===== config.mk =====
export PLATFORM = ihp-sg13g2
export DESIGN_NAME = mbe_final_adder_seq
export DESIGN_NICKNAME = d
export VERILOG_FILES = /design/src/rtl/mbe_final_adder_seq.sv
export SDC_FILE = /design/constraint.sdc
export NUM_CORES = 1
export LEC_CHECK = 0
export BUFFER_PORTS_ARGS = -buffer_cell sg13g2_buf_2
export CAP_MARGIN = 20
export CORE_ASPECT_RATIO = 2
export CORE_MARGIN = 35
export CORE_UTILIZATION = 25
export DETAILED_ROUTE_END_ITERATION = 6
export HOLD_SLACK_MARGIN = 0.02
export PLACE_DENSITY = 0.45
export SETUP_SLACK_MARGIN = 0.2
export SLEW_MARGIN = 20
export SYNTH_ARGS = -nofsm -noshare
export SYNTH_HDL_FRONTEND = slang
export SYNTH_SLANG_ARGS = --single-unit

===== constraint.sdc =====
create_clock -name clk -period 1.9 [get_ports clk]
set_input_delay 0.38 -clock clk [delete_from_list [all_inputs] [get_ports clk]]
set_output_delay 0.38 -clock clk [all_outputs]
set_load 0.01 [all_outputs]

===== src/rtl/mbe_final_adder_seq.sv =====
// mbe_final_adder_seq
//   Final carry-propagate adder behind the MBE Dadda tree. It adds the two reduced
//   rows CHUNK bits per cycle and keeps the carry in a register between chunks.
//   It takes NCHUNK cycles to form p = (a + b) mod 2^WIDTH.
//   Transfers use valid/ready handshakes on both sides. Only one transaction is in
//   flight at a time.
//
// Ports
//   clk          rising-edge clock
//   rst_n        asynchronous active-low reset
//   in_valid_i   a_i/b_i rows are valid
//   in_ready_o   block can accept a new pair of rows
//   a_i, b_i     reduced rows from the Dadda tree (WIDTH bits)
//   out_valid_o  p_o/cout_o hold a finished sum
//   out_ready_i  downstream takes the sum
//   p_o          (a + b) mod 2^WIDTH
//   cout_o       carry out of bit WIDTH-1 (informational)
//
// state | meaning
// ------+--------------------------------------------------------------
// IDLE  | waiting for a pair of rows; in_ready high once out of reset
// ADD   | adding one chunk per cycle, LSB chunk first
// DONE  | sum valid and held until the downstream takes it

module mbe_final_adder_seq #(
  parameter int WIDTH = 24,
  parameter int CHUNK = 8
) (
  input  logic             clk,
  input  logic             rst_n,
  input  logic             in_valid_i,
  output logic             in_ready_o,
  input  logic [WIDTH-1:0] a_i,
  input  logic [WIDTH-1:0] b_i,
  output logic             out_valid_o,
  input  logic             out_ready_i,
  output logic [WIDTH-1:0] p_o,
  output logic             cout_o
);

  localparam int NCHUNK = WIDTH / CHUNK;
  localparam int IDXW   = (NCHUNK > 1) ? $clog2(NCHUNK) : 1;

  if ((WIDTH % CHUNK) != 0) begin : g_bad_chunk
    $fatal(1, "mbe_final_adder_seq: WIDTH must be a multiple of CHUNK");
  end

  typedef enum logic [1:0] {
    S_IDLE = 2'd0,
    S_ADD  = 2'd1,
    S_DONE = 2'd2
  } state_t;

  state_t            state_q, state_d;
  logic              armed_q;
  logic [WIDTH-1:0]  a_q, b_q;
  logic [WIDTH-1:0]  p_q, p_d;
  logic              carry_q;
  logic              cout_q;
  logic [IDXW-1:0]   idx_q;
  logic [CHUNK:0]    sum;
  logic              accept;
  logic              last;

  assign accept = in_valid_i & in_ready_o;
  assign last   = (idx_q == IDXW'(NCHUNK - 1));

  // One chunk of the ripple: {carry, s} = a_chunk + b_chunk + carry_in.
  always_comb begin
    sum = {1'b0, a_q[idx_q*CHUNK +: CHUNK]}
        + {1'b0, b_q[idx_q*CHUNK +: CHUNK]}
        + {{CHUNK{1'b0}}, carry_q};
    p_d = p_q;
    p_d[idx_q*CHUNK +: CHUNK] = sum[CHUNK-1:0];
  end

  always_ff @(posedge clk or negedge rst_n) begin
    if (!rst_n) begin
      state_q <= S_IDLE;
    end else begin
      state_q <= state_d;
    end
  end

  always_comb begin
    state_d = state_q;
    case (state_q)
      S_IDLE:  if (accept)      state_d = S_ADD;
      S_ADD:   if (last)        state_d = S_DONE;
      S_DONE:  if (out_ready_i) state_d = S_IDLE;
      default:                  state_d = S_IDLE;
    endcase
  end

  // armed_q holds in_ready low through reset and until the first clock edge after release.
  always_comb begin
    in_ready_o  = armed_q && (state_q == S_IDLE);
    out_valid_o = (state_q == S_DONE);
    p_o         = p_q;
    cout_o      = cout_q;
  end

  always_ff @(posedge clk or negedge rst_n) begin
    if (!rst_n) begin
      armed_q <= 1'b0;
      a_q     <= '0;
      b_q     <= '0;
      p_q     <= '0;
      carry_q <= 1'b0;
      cout_q  <= 1'b0;
      idx_q   <= '0;
    end else begin
      armed_q <= 1'b1;
      if (accept) begin
        a_q     <= a_i;
        b_q     <= b_i;
        carry_q <= 1'b0;
        idx_q   <= '0;
      end else if (state_q == S_ADD) begin
        p_q     <= p_d;
        carry_q <= sum[CHUNK];
        if (last) begin
          cout_q <= sum[CHUNK];
          idx_q  <= '0;
        end else begin
          idx_q  <= idx_q + IDXW'(1);
        end
      end
    end
  end

endmodule


==> run_results.csv, run 1 <==
group,metric,value,unit
yosys,synthCells,319,
place,dpl_cell_area,7630,um2
route,vias,2674,
yosys,syn_nets,371,
sta,fanout_violations,1,
place,numPortBuffers,78,
die,die_area,56400,um2
sta,worst_slack,125,ps
worst_setup_path,cp_max_fo,8,
global_route,track_usage,0.0377,
sta,max_freq,0.563,GHz
die,num_rows,60,
die,ios,79,
worst_setup_path,reg2reg_from,"idx_q[1]$_DFFE_PN0P_",
die,start_util,0.257,
hold_path,hp-start,"a_i[10]",
die,die_x,186,um
clock_network,clk_pin_slew_worst_paths,30,ps
sta,hold_viol,0,
clock_network,h-tree-depth,4,
route,ant_nets,0,
worst_setup_path,cp-start-kind,"register",
worst_setup_path,cp_slowest_stage_delay,190,ps
global_route,overflow,0,
yosys,synth_area,6770,um2
yosys,synth_top_cell_by_area,"dfrbpq_1",
yosys,syn_area_per_cell,21.2,um2
clock_network,cts_root_buf,"buf_8",
worst_setup_path,r2r.worst_path.cells,12,
die,core,26300,um2
yosys,ys_seq_elements,79,
worst_setup_path,ff2ff_setup_slack,130,ps
sta,period_share,0.934,
worst_setup_path,critPathTopFamily,"compound AO/OA/AOI/OAI gates",
worst_setup_path,path_class,"register to register",
sta,maxSlewHeadroom,0.891,
sta,skew,2.89,ps
worst_setup_path,worstPathCellList,"buf_8, mux2_1, a22oi_1, a21oi_2, nor4_2, buf_2, nor3_2, nor4_2, buf_1, o21ai_1, xnor2_1, o21ai_1",
hold_path,hp-class,"input port to register",
sta,final.min_clock_period,1770,ps
sta,slew_violations,0,
worst_setup_path,r2r-end,"p_o[22]$_DFFE_PN0P_",
yosys,yosysWarnings,1,
yosys,synth_cell_types,30,
route,drc_errors,0,
place,dp_slack,-22.6,ps
hold_path,min_to,"a_q[10]$_DFFE_PN0P_",
final_layout,finalInstanceArea,8610,um2
worst_setup_path,crit_required,2060,ps
route,drt_iter0_drc,108,
sta,setup_violations,0,
worst_setup_path,crit_path_end_kind,"register",
route,wl_per_cell,33.4,um
global_route,grt_pass1_vias,2942,
clock_network,clk_latency,290,ps
global_route,grt_max_degree,17,
global_route,grt_pass1_wl,22.5,mm
worst_setup_path,worstPathArrival,1940,ps
route,drt_wl_total,15.3,mm
sta,tightest_slew,272,ps
clock_network,clock-sinks,79,
outcome,status,"finished with violations",
final_layout,drive_gt1_frac,0.279,
clock_network,cts_tree,"built",
worst_setup_path,cp_num_buf_inv,3,
final_layout,fin_nets,512,
final_layout,num_antenna_cells,0,
place,gp_congestion,0.508,
flow_run,drv_cap,0,
sta,tns,0,ps
yosys,ys.flop_type,"dfrbpq_1",
yosys,synth_top_area_frac,0.572,
sta,rsz0062_at_grt,"true",
worst_setup_path,cp_slowest_cell,"dfrbpq_2",
die,die_height,303,um
clock_network,clock_path_buffers,2,
clock_network,cts_inserted_buffers,17,
final_layout,syn2layout_area_growth,27.2,%
place,hpwl,12.4,mm
yosys,seq_area_frac_synth,0.572,
route,via_per_inst,5.83,
hold_path,hold_depth,2,
die,num_tap_cells,0,
route,firstDrtPassIters,4,
global_route,antenna_found_initial,0,
yosys,synth_area_leaders,"dfrbpq_1 (57%), mux2_1 (18%), nand2_1 (3.6%)",
outcome,violations,"max-fanout violations",
==> worst max-delay path by stage <==
stage / cells after the start / slack, ps / to / startpoint
final: 12 / 130 / p_o[22]$_DFFE_PN0P_ / idx_q[1]$_DFFE_PN0P_
after floorplan: 10 / 230 / p_o[7]$_DFFE_PN0P_ / idx_q[1]$_DFFE_PN0P_
after CTS: 11 / 130 / p_o[15]$_DFFE_PN0P_ / idx_q[1]$_DFFE_PN0P_
after global placement: 10 / 50 / p_o[7]$_DFFE_PN0P_ / idx_q[1]$_DFFE_PN0P_
after global routing: 12 / -40 / p_o[14]$_DFFE_PN0P_ / idx_q[1]$_DFFE_PN0P_
after detailed placement: 10 / -20 / p_o[7]$_DFFE_PN0P_ / idx_q[1]$_DFFE_PN0P_
==> cell usage in the layout (no fill, tap or decap) <==
cell and instances:
tiehi 1, xnor2_1 12, nor3_1 6, xor2_1 4, inv_2 1, buf_16 16, dfrbpq_1 78, nor2_2 2
nor2b_2 1, nand3_1 2, buf_8 5, nor2b_1 7, a21o_1 1, a22oi_1 12, buf_1 41, dfrbpq_2 1
a221oi_1 1, a21oi_2 1, nor4_2 3, nor3_2 3, buf_2 90, mux2_1 66, inv_1 4, nand2b_1 5
nand2_2 1, and2_1 2, or2_1 3, nor2_1 14, o21ai_1 25, buf_4 4, nand2_1 33, a21oi_1 14
==> per-layer routing <==
layer / GRT usage / wire, um / vias to the layer above
Metal4: 0 / 84 / 0
Metal5: 0 / 0 / -
Metal3: 0.0613 / 7000 / 18
Metal1: - / - / 1460
Metal2: 0.0921 / 8250 / 1196
==> synthesized netlist by cell type, drive strengths merged, types with 5 or more instances <==
cell type  number
dfrbpq         79
buf            17
xnor2          12
a21oi          15
nor2           16
nand2          34
a22oi          12
nor3            9
o21ai          25
mux2           66
nor2b           8
nand2b          5
==> what timing repair did <==
action                     CTS  global route
resized for setup           10             5
setup endpoints to repair   13            14
hold buffers                 0             0
setup buffers               13             5
pin swaps                   14            16
==> sequential cells by signal, summed over array words and instances (netlist names) <==
name / count
b_q: 24
p_o: 24
cout_o: 1
idx_q: 2
state_q: 2
armed_q: 1
carry_q: 1
a_q: 24
==> metrics by stage <==
step           utilization  cells  hold slack, ps
6_report             0.327    459             274
5_1_grt              0.327    459             236
4_1_cts              0.324    454             247
3_5_place_dp         0.290    423             275
3_3_place_gp         0.290    423             272
2_1_floorplan            -    319             288
==> layout make-up <==
class,instances,area (um2)
clock buffer,17,749
clock inverter,1,5.44
fill,1747,17700
inverter,4,23.6
multi-input combinational,218,2680
sequential,79,3870
tie,1,7.26
timing repair buffer,139,1270
==> worst register-to-register path, stage delays in order, from the launching register on <==
cell and delay [ps]:
dfrbpq_2 190, buf_8 90, mux2_1 160, a22oi_1 150, a21oi_2 110, nor4_2 150, buf_2 130, nor3_2 50
nor4_2 190, buf_1 120, o21ai_1 70, xnor2_1 140, o21ai_1 100
==> kinds of logic after synthesis <==
logic type / count (synthesis) / synth area share
other cells: 1 / 0.00107
compound gates: 54 / 0.0777
mux: 66 / 0.177
buf+inv: 21 / 0.0367
flops: 79 / 0.572
xor+xnor: 16 / 0.0343
simple gates: 82 / 0.102
Power of run 1 is left out: the tool's default activity adds up to more than one toggle a clock period on the data nets, which glitch-free logic cannot reach.
==> run 2: changes to the inputs <==
--- a/config.mk
+++ b/config.mk
@@ -13,6 +13,7 @@
 export DETAILED_ROUTE_END_ITERATION = 6
 export HOLD_SLACK_MARGIN = 0.02
 export PLACE_DENSITY = 0.45
+export RECOVER_POWER = 50
 export SETUP_SLACK_MARGIN = 0.2
 export SLEW_MARGIN = 20
 export SYNTH_ARGS = -nofsm -noshare
==> run 2 against run 1 <==
Net effect:
- non-clock buffer count unchanged
- the run still ends with max-fanout violations unresolved
- hold slack about the same
- critical path type unchanged
- count of clock-buffer cells in the layout unchanged
- utilization decreased by 0.11 points
==> run_results.csv, run 2 (same netlist as run 1, synthesis figures left out) <==
group,metric,value,unit
hold_path,hp-class,"input port to register",
route,firstDrtPassIters,4,
sta,tightest_slew,271,ps
sta,rsz0062_at_grt,"true",
route,drc_errors,0,
die,start_util,0.257,
worst_setup_path,r2r-end,"p_o[22]$_DFFE_PN0P_",
global_route,grt_use_metal3,0.0613,
global_route,grtUsagemetal2,0.0921,
route,vias,2680,
sta,max_freq,0.564,GHz
sta,skew,2.89,ps
worst_setup_path,crit_required,2060,ps
final_layout,drive_gt1_frac,0.251,
final_layout,syn2layout_area_growth,26.7,%
clock_network,h-tree-depth,4,
final_layout,fin_nets,512,
worst_setup_path,r2r.worst_path.cells,12,
worst_setup_path,crit_path_end_kind,"register",
sta,fanout_violations,1,
clock_network,clock_path_buffers,2,
flow_run,drv_cap,0,
global_route,track_usage,0.0377,
route,drt_wl_total,15.3,mm
clock_network,clk_pin_slew_worst_paths,30,ps
final_layout,mostFrequentLayoutCells,"dfrbpq_1 (78), buf_2 (78), mux2_1 (66), buf_1 (54), nand2_1 (33)",
route,ant_nets,0,
route,drt_iter0_drc,104,
outcome,status,"finished with violations",
global_route,grt_pass1_wl,22.5,mm
worst_setup_path,cp_max_fo,8,
global_route,antenna_found_initial,0,
sta,final.min_clock_period,1770,ps
sta,hold_viol,0,
worst_setup_path,worstPathArrival,1940,ps
global_route,grt_use_metal4,0,
worst_setup_path,ff2ff_setup_slack,130,ps
die,num_rows,60,
route,via_per_inst,5.84,
clock_network,cts_tree,"built",
final_layout,num_antenna_cells,0,
clock_network,cts_root_buf,"buf_8",
global_route,overflow,0,
sta,period_share,0.934,
die,core,26300,um2
worst_setup_path,path_class,"register to register",
die,num_tap_cells,0,
place,hpwl,12.4,mm
place,numPortBuffers,78,
die,die_height,303,um
worst_setup_path,reg2reg_from,"idx_q[1]$_DFFE_PN0P_",
die,ios,79,
sta,slew_violations,0,
clock_network,cts_inserted_buffers,17,
clock_network,hold_buffers,0,
worst_setup_path,cp-endpoint,"p_o[22]$_DFFE_PN0P_",
place,gp_congestion,0.508,
die,die_area,56400,um2
global_route,top_usage_layer,"Metal2",
outcome,violations,"max-fanout violations",
route,wl_per_cell,33.4,um
worst_setup_path,crit_start,"idx_q[1]$_DFFE_PN0P_",
global_route,grt_max_degree,17,
sta,whs,274,ps
worst_setup_path,cp-start-kind,"register",
clock_network,clock-sinks,79,
sta,setup_violations,0,
die,die_x,186,um
clock_network,clk_latency,290,ps
global_route,grt_pass1_vias,2942,
sta,maxSlewHeadroom,0.892,
run 2: cell count changes in the layout (fill, tap and decap cells not counted):
cell,before,now
buf_1,41,54
buf_4,4,3
buf_2,90,78
run 2: worst min-delay path by stage:
| stage | start | end | cells after the start |
|---|---|---|---|
| after global routing | a_i[19] | a_q[19]$_DFFE_PN0P_ | 2 |
| final | a_i[10] | a_q[10]$_DFFE_PN0P_ | 2 |
| after floorplan | p_o[11]$_DFFE_PN0P_ | p_o[11]$_DFFE_PN0P_ | 2 |
| after global placement | p_o[20]$_DFFE_PN0P_ | p_o[20]$_DFFE_PN0P_ | 2 |
| after detailed placement | p_o[12]$_DFFE_PN0P_ | p_o[12]$_DFFE_PN0P_ | 2 |
| after CTS | a_i[0] | a_q[0]$_DFFE_PN0P_ | 2 |
run 2: final cells by class:
| cell class | instances | area, um2 |
|---|---|---|
| Sequential cell | 79 | 3870 |
| Inverter | 4 | 23.6 |
| Clock buffer | 17 | 749 |
| Tie cell | 1 | 7.26 |
| Clock inverter | 1 | 5.44 |
| Timing Repair Buffer | 139 | 1240 |
| Multi-Input combinational cell | 218 | 2680 |
| Fill cell | 1751 | 17800 |
run 2: per-layer routing:
| layer | up-vias | wire length [um] |
|---|---|---|
| Metal2 | 1197 | 8230 |
| Metal4 | 0 | 95 |
| Metal1 | 1460 | - |
| Metal3 | 23 | 6990 |
| Metal5 | - | 0 |
run 2: metrics by stage:
| step | utilization | area [um2] | worst slack, ps | instances | TNS [ps] |
|---|---|---|---|---|---|
| floorplan | - | 6770 | 226 | 319 | 0 |
| global placement | 0.290 | 7630 | 46.2 | 423 | 0 |
| detailed placement | 0.290 | 7630 | -22.6 | 423 | -33.8 |
| CTS | 0.324 | 8550 | 131 | 454 | 0 |
| global route | 0.326 | 8580 | -36.7 | 459 | -134 |
| finish | 0.326 | 8580 | 125 | 459 | 0 |
run 2: worst max-delay path, stage by stage, from the launching register on:
cell and delay (ps):
dfrbpq_2 190, buf_8 90, mux2_1 160, a22oi_1 150, a21oi_2 110, nor4_2 150, buf_2 130, nor3_2 40
nor4_2 190, buf_1 120, o21ai_1 70, xnor2_1 140, o21ai_1 100
run 2: repair_timing:
action	4_1_cts	5_1_grt
endpoints found under the setup margin	13	14
setup buffers	13	5
resized for setup	10	5
pin swaps	14	16
Power of run 2 is left out for the same reason.
==> run 3: changes to the inputs <==
--- a/config.mk
+++ b/config.mk
@@ -8,7 +8,6 @@
 export BUFFER_PORTS_ARGS = -buffer_cell sg13g2_buf_2
 export CAP_MARGIN = 20
 export CORE_ASPECT_RATIO = 2
-export CORE_MARGIN = 35
 export CORE_UTILIZATION = 25
 export DETAILED_ROUTE_END_ITERATION = 6
 export HOLD_SLACK_MARGIN = 0.02
==> run 3 against run 2 <==
Net effect:
- the flow still finishes with violations (max-fanout violations)
- design area grew 0.13%
- die area shrank 28%
- setup slack gained 15 ps
- hold slack lost 5.5 ps
- first-iteration DRC count shrank 9.6%
- fmax grew 0.87%
==> run_results.csv, run 3 (same netlist as run 1, synthesis figures left out) <==
group,metric,value,unit
outcome,status,"finished with violations",
outcome,violations,"max-fanout violations",
global_route,grt_pass1_vias,2985,
route,drt_wl_total,14.0,mm
worst_setup_path,worstPathArrival,1920,ps
sta,fanout_violations,1,
worst_setup_path,ff2ff_setup_slack,140,ps
hold_path,hp-class,"input port to register",
clock_network,cts_tree,"built",
hold_path,hp-start,"a_i[14]",
die,core,26700,um2
worst_setup_path,path_class,"register to register",
clock_network,hold_buffers,0,
sta,maxSlewHeadroom,0.773,
clock_network,clk_pin_slew_worst_paths,30,ps
final_layout,final_util,0.322,
worst_setup_path,cp_num_buf_inv,3,
clock_network,h-tree-depth,4,
die,num_rows,61,
hold_path,min_to,"a_q[14]$_DFFE_PN0P_",
global_route,grt_max_degree,17,
place,hpwl,11.0,mm
sta,tns,0,ps
route,drt_iter0_drc,94,
die,die_x,151,um
worst_setup_path,worstPathCellList,"buf_1, mux2_1, a22oi_1, nor2_2, nor4_2, buf_2, nor3_2, nor4_2, buf_2, a221oi_1, xnor2_1, o21ai_1",
route,firstDrtPassIters,4,
clock_network,clk_latency,300,ps
die,start_util,0.254,
global_route,grt_pass1_wl,21.0,mm
sta,tightest_slew,568,ps
worst_setup_path,r2r.worst_path.cells,12,
worst_setup_path,cp_slowest_stage_delay,250,ps
place,gp_congestion,0.502,
die,ios,79,
final_layout,fillers,1760,
clock_network,clock-sinks,79,
die,die_height,268,um
final_layout,fin_nets,521,
hold_path,hold_depth,2,
sta,final.min_clock_period,1760,ps
final_layout,drive_gt1_frac,0.235,
route,drc_errors,0,
sta,skew,11.7,ps
sta,hold_viol,0,
die,die_area,40500,um2
final_layout,layout_commonest_cell,"dfrbpq_1",
clock_network,clock_path_buffers,2,
final_layout,num_antenna_cells,0,
final_layout,syn2layout_area_growth,26.9,%
route,ant_nets,0,
worst_setup_path,cp_max_fo,8,
route,wl_per_cell,29.9,um
global_route,overflow,0,
final_layout,mostFrequentLayoutCells,"dfrbpq_1 (78), buf_2 (75), buf_1 (69), mux2_1 (66), nand2_1 (32)",
worst_setup_path,r2r-end,"p_o[15]$_DFFE_PN0P_",
place,dp_slack,-66.7,ps
die,num_tap_cells,0,
route,vias,2800,
sta,slew_violations,0,
route,via_per_inst,5.98,
place,numPortBuffers,78,
worst_setup_path,crit_path_end_kind,"register",
worst_setup_path,crit_required,2060,ps
sta,worst_slack,141,ps
worst_setup_path,critPathTopFamily,"simple AND/OR/NAND/NOR gates",
sta,rsz0062_at_grt,"true",
sta,period_share,0.926,
global_route,antenna_found_initial,0,
flow_run,drv_cap,0,
worst_setup_path,reg2reg_from,"idx_q[1]$_DFFE_PN0P_",
clock_network,cts_inserted_buffers,17,
worst_setup_path,cp_slowest_cell,"dfrbpq_2",
sta,setup_violations,0,
sta,max_freq,0.568,GHz
global_route,track_usage,0.0483,
worst_setup_path,cp-start-kind,"register",
clock_network,cts_root_buf,"buf_8",
-- run 3: changes by cell type in the layout (fill, tap and decap cells not counted), sizes merged --
cell,previous run,this run
buf,156,165
-- run 3: per-layer routing --
metal   GRT usage  routed length [um]  vias up
Metal2      0.126                7810     1295
Metal4          0                 163        0
Metal3     0.0733                6040       28
Metal1          -                   -     1477
Metal5          0                   0        -
-- run 3: worst max-delay path by stage --
stage                          from                  end  slack [ps]  depth (start not counted)
6_report       idx_q[1]$_DFFE_PN0P_  p_o[15]$_DFFE_PN0P_         140                         12
5_1_grt        idx_q[1]$_DFFE_PN0P_  p_o[15]$_DFFE_PN0P_          40                         13
4_1_cts        idx_q[1]$_DFFE_PN0P_   p_o[7]$_DFFE_PN0P_         160                         11
3_5_place_dp   idx_q[1]$_DFFE_PN0P_   p_o[7]$_DFFE_PN0P_         -70                         10
3_3_place_gp   idx_q[1]$_DFFE_PN0P_   p_o[7]$_DFFE_PN0P_          10                         10
2_1_floorplan  idx_q[1]$_DFFE_PN0P_   p_o[7]$_DFFE_PN0P_         230                         10
-- run 3: repair_timing --
item | in CTS | in global routing
endpoints found under the hold margin | 0 | 0
cloned | 0 | 0
gates resized for setup | 11 | 4
setup buffers | 17 | 11
endpoints found under the setup margin | 14 | 18
pin swaps | 13 | 22
-- run 3: layout make-up --
type | count | area, um2 | area share
Timing Repair Buffer | 148 | 1250 | 0.145
Clock buffer | 17 | 749 | 0.0872
Multi-Input combinational cell | 218 | 2680 | 0.312
Clock inverter | 1 | 5.44 | 0.000634
Sequential cell | 79 | 3870 | 0.451
Tie cell | 1 | 7.26 | 0.000845
Inverter | 4 | 23.6 | 0.00275
-- run 3: worst register-to-register path, stage delays in order (launching register included) --
cell and delay [ps]:
dfrbpq_2 250, buf_1 110, mux2_1 160, a22oi_1 150, nor2_2 80, nor4_2 130, buf_2 120, nor3_2 50
nor4_2 120, buf_2 120, a221oi_1 90, xnor2_1 150, o21ai_1 110
-- run 3: through the flow --
step	hold slack (ps)	cell area, um2	instances
floorplan	288	6770	319
global placement	274	7580	422
detailed placement	276	7580	422
CTS	250	8530	457
global route	209	8590	468
finish	269	8590	468
Power of run 3 is left out for the same reason.
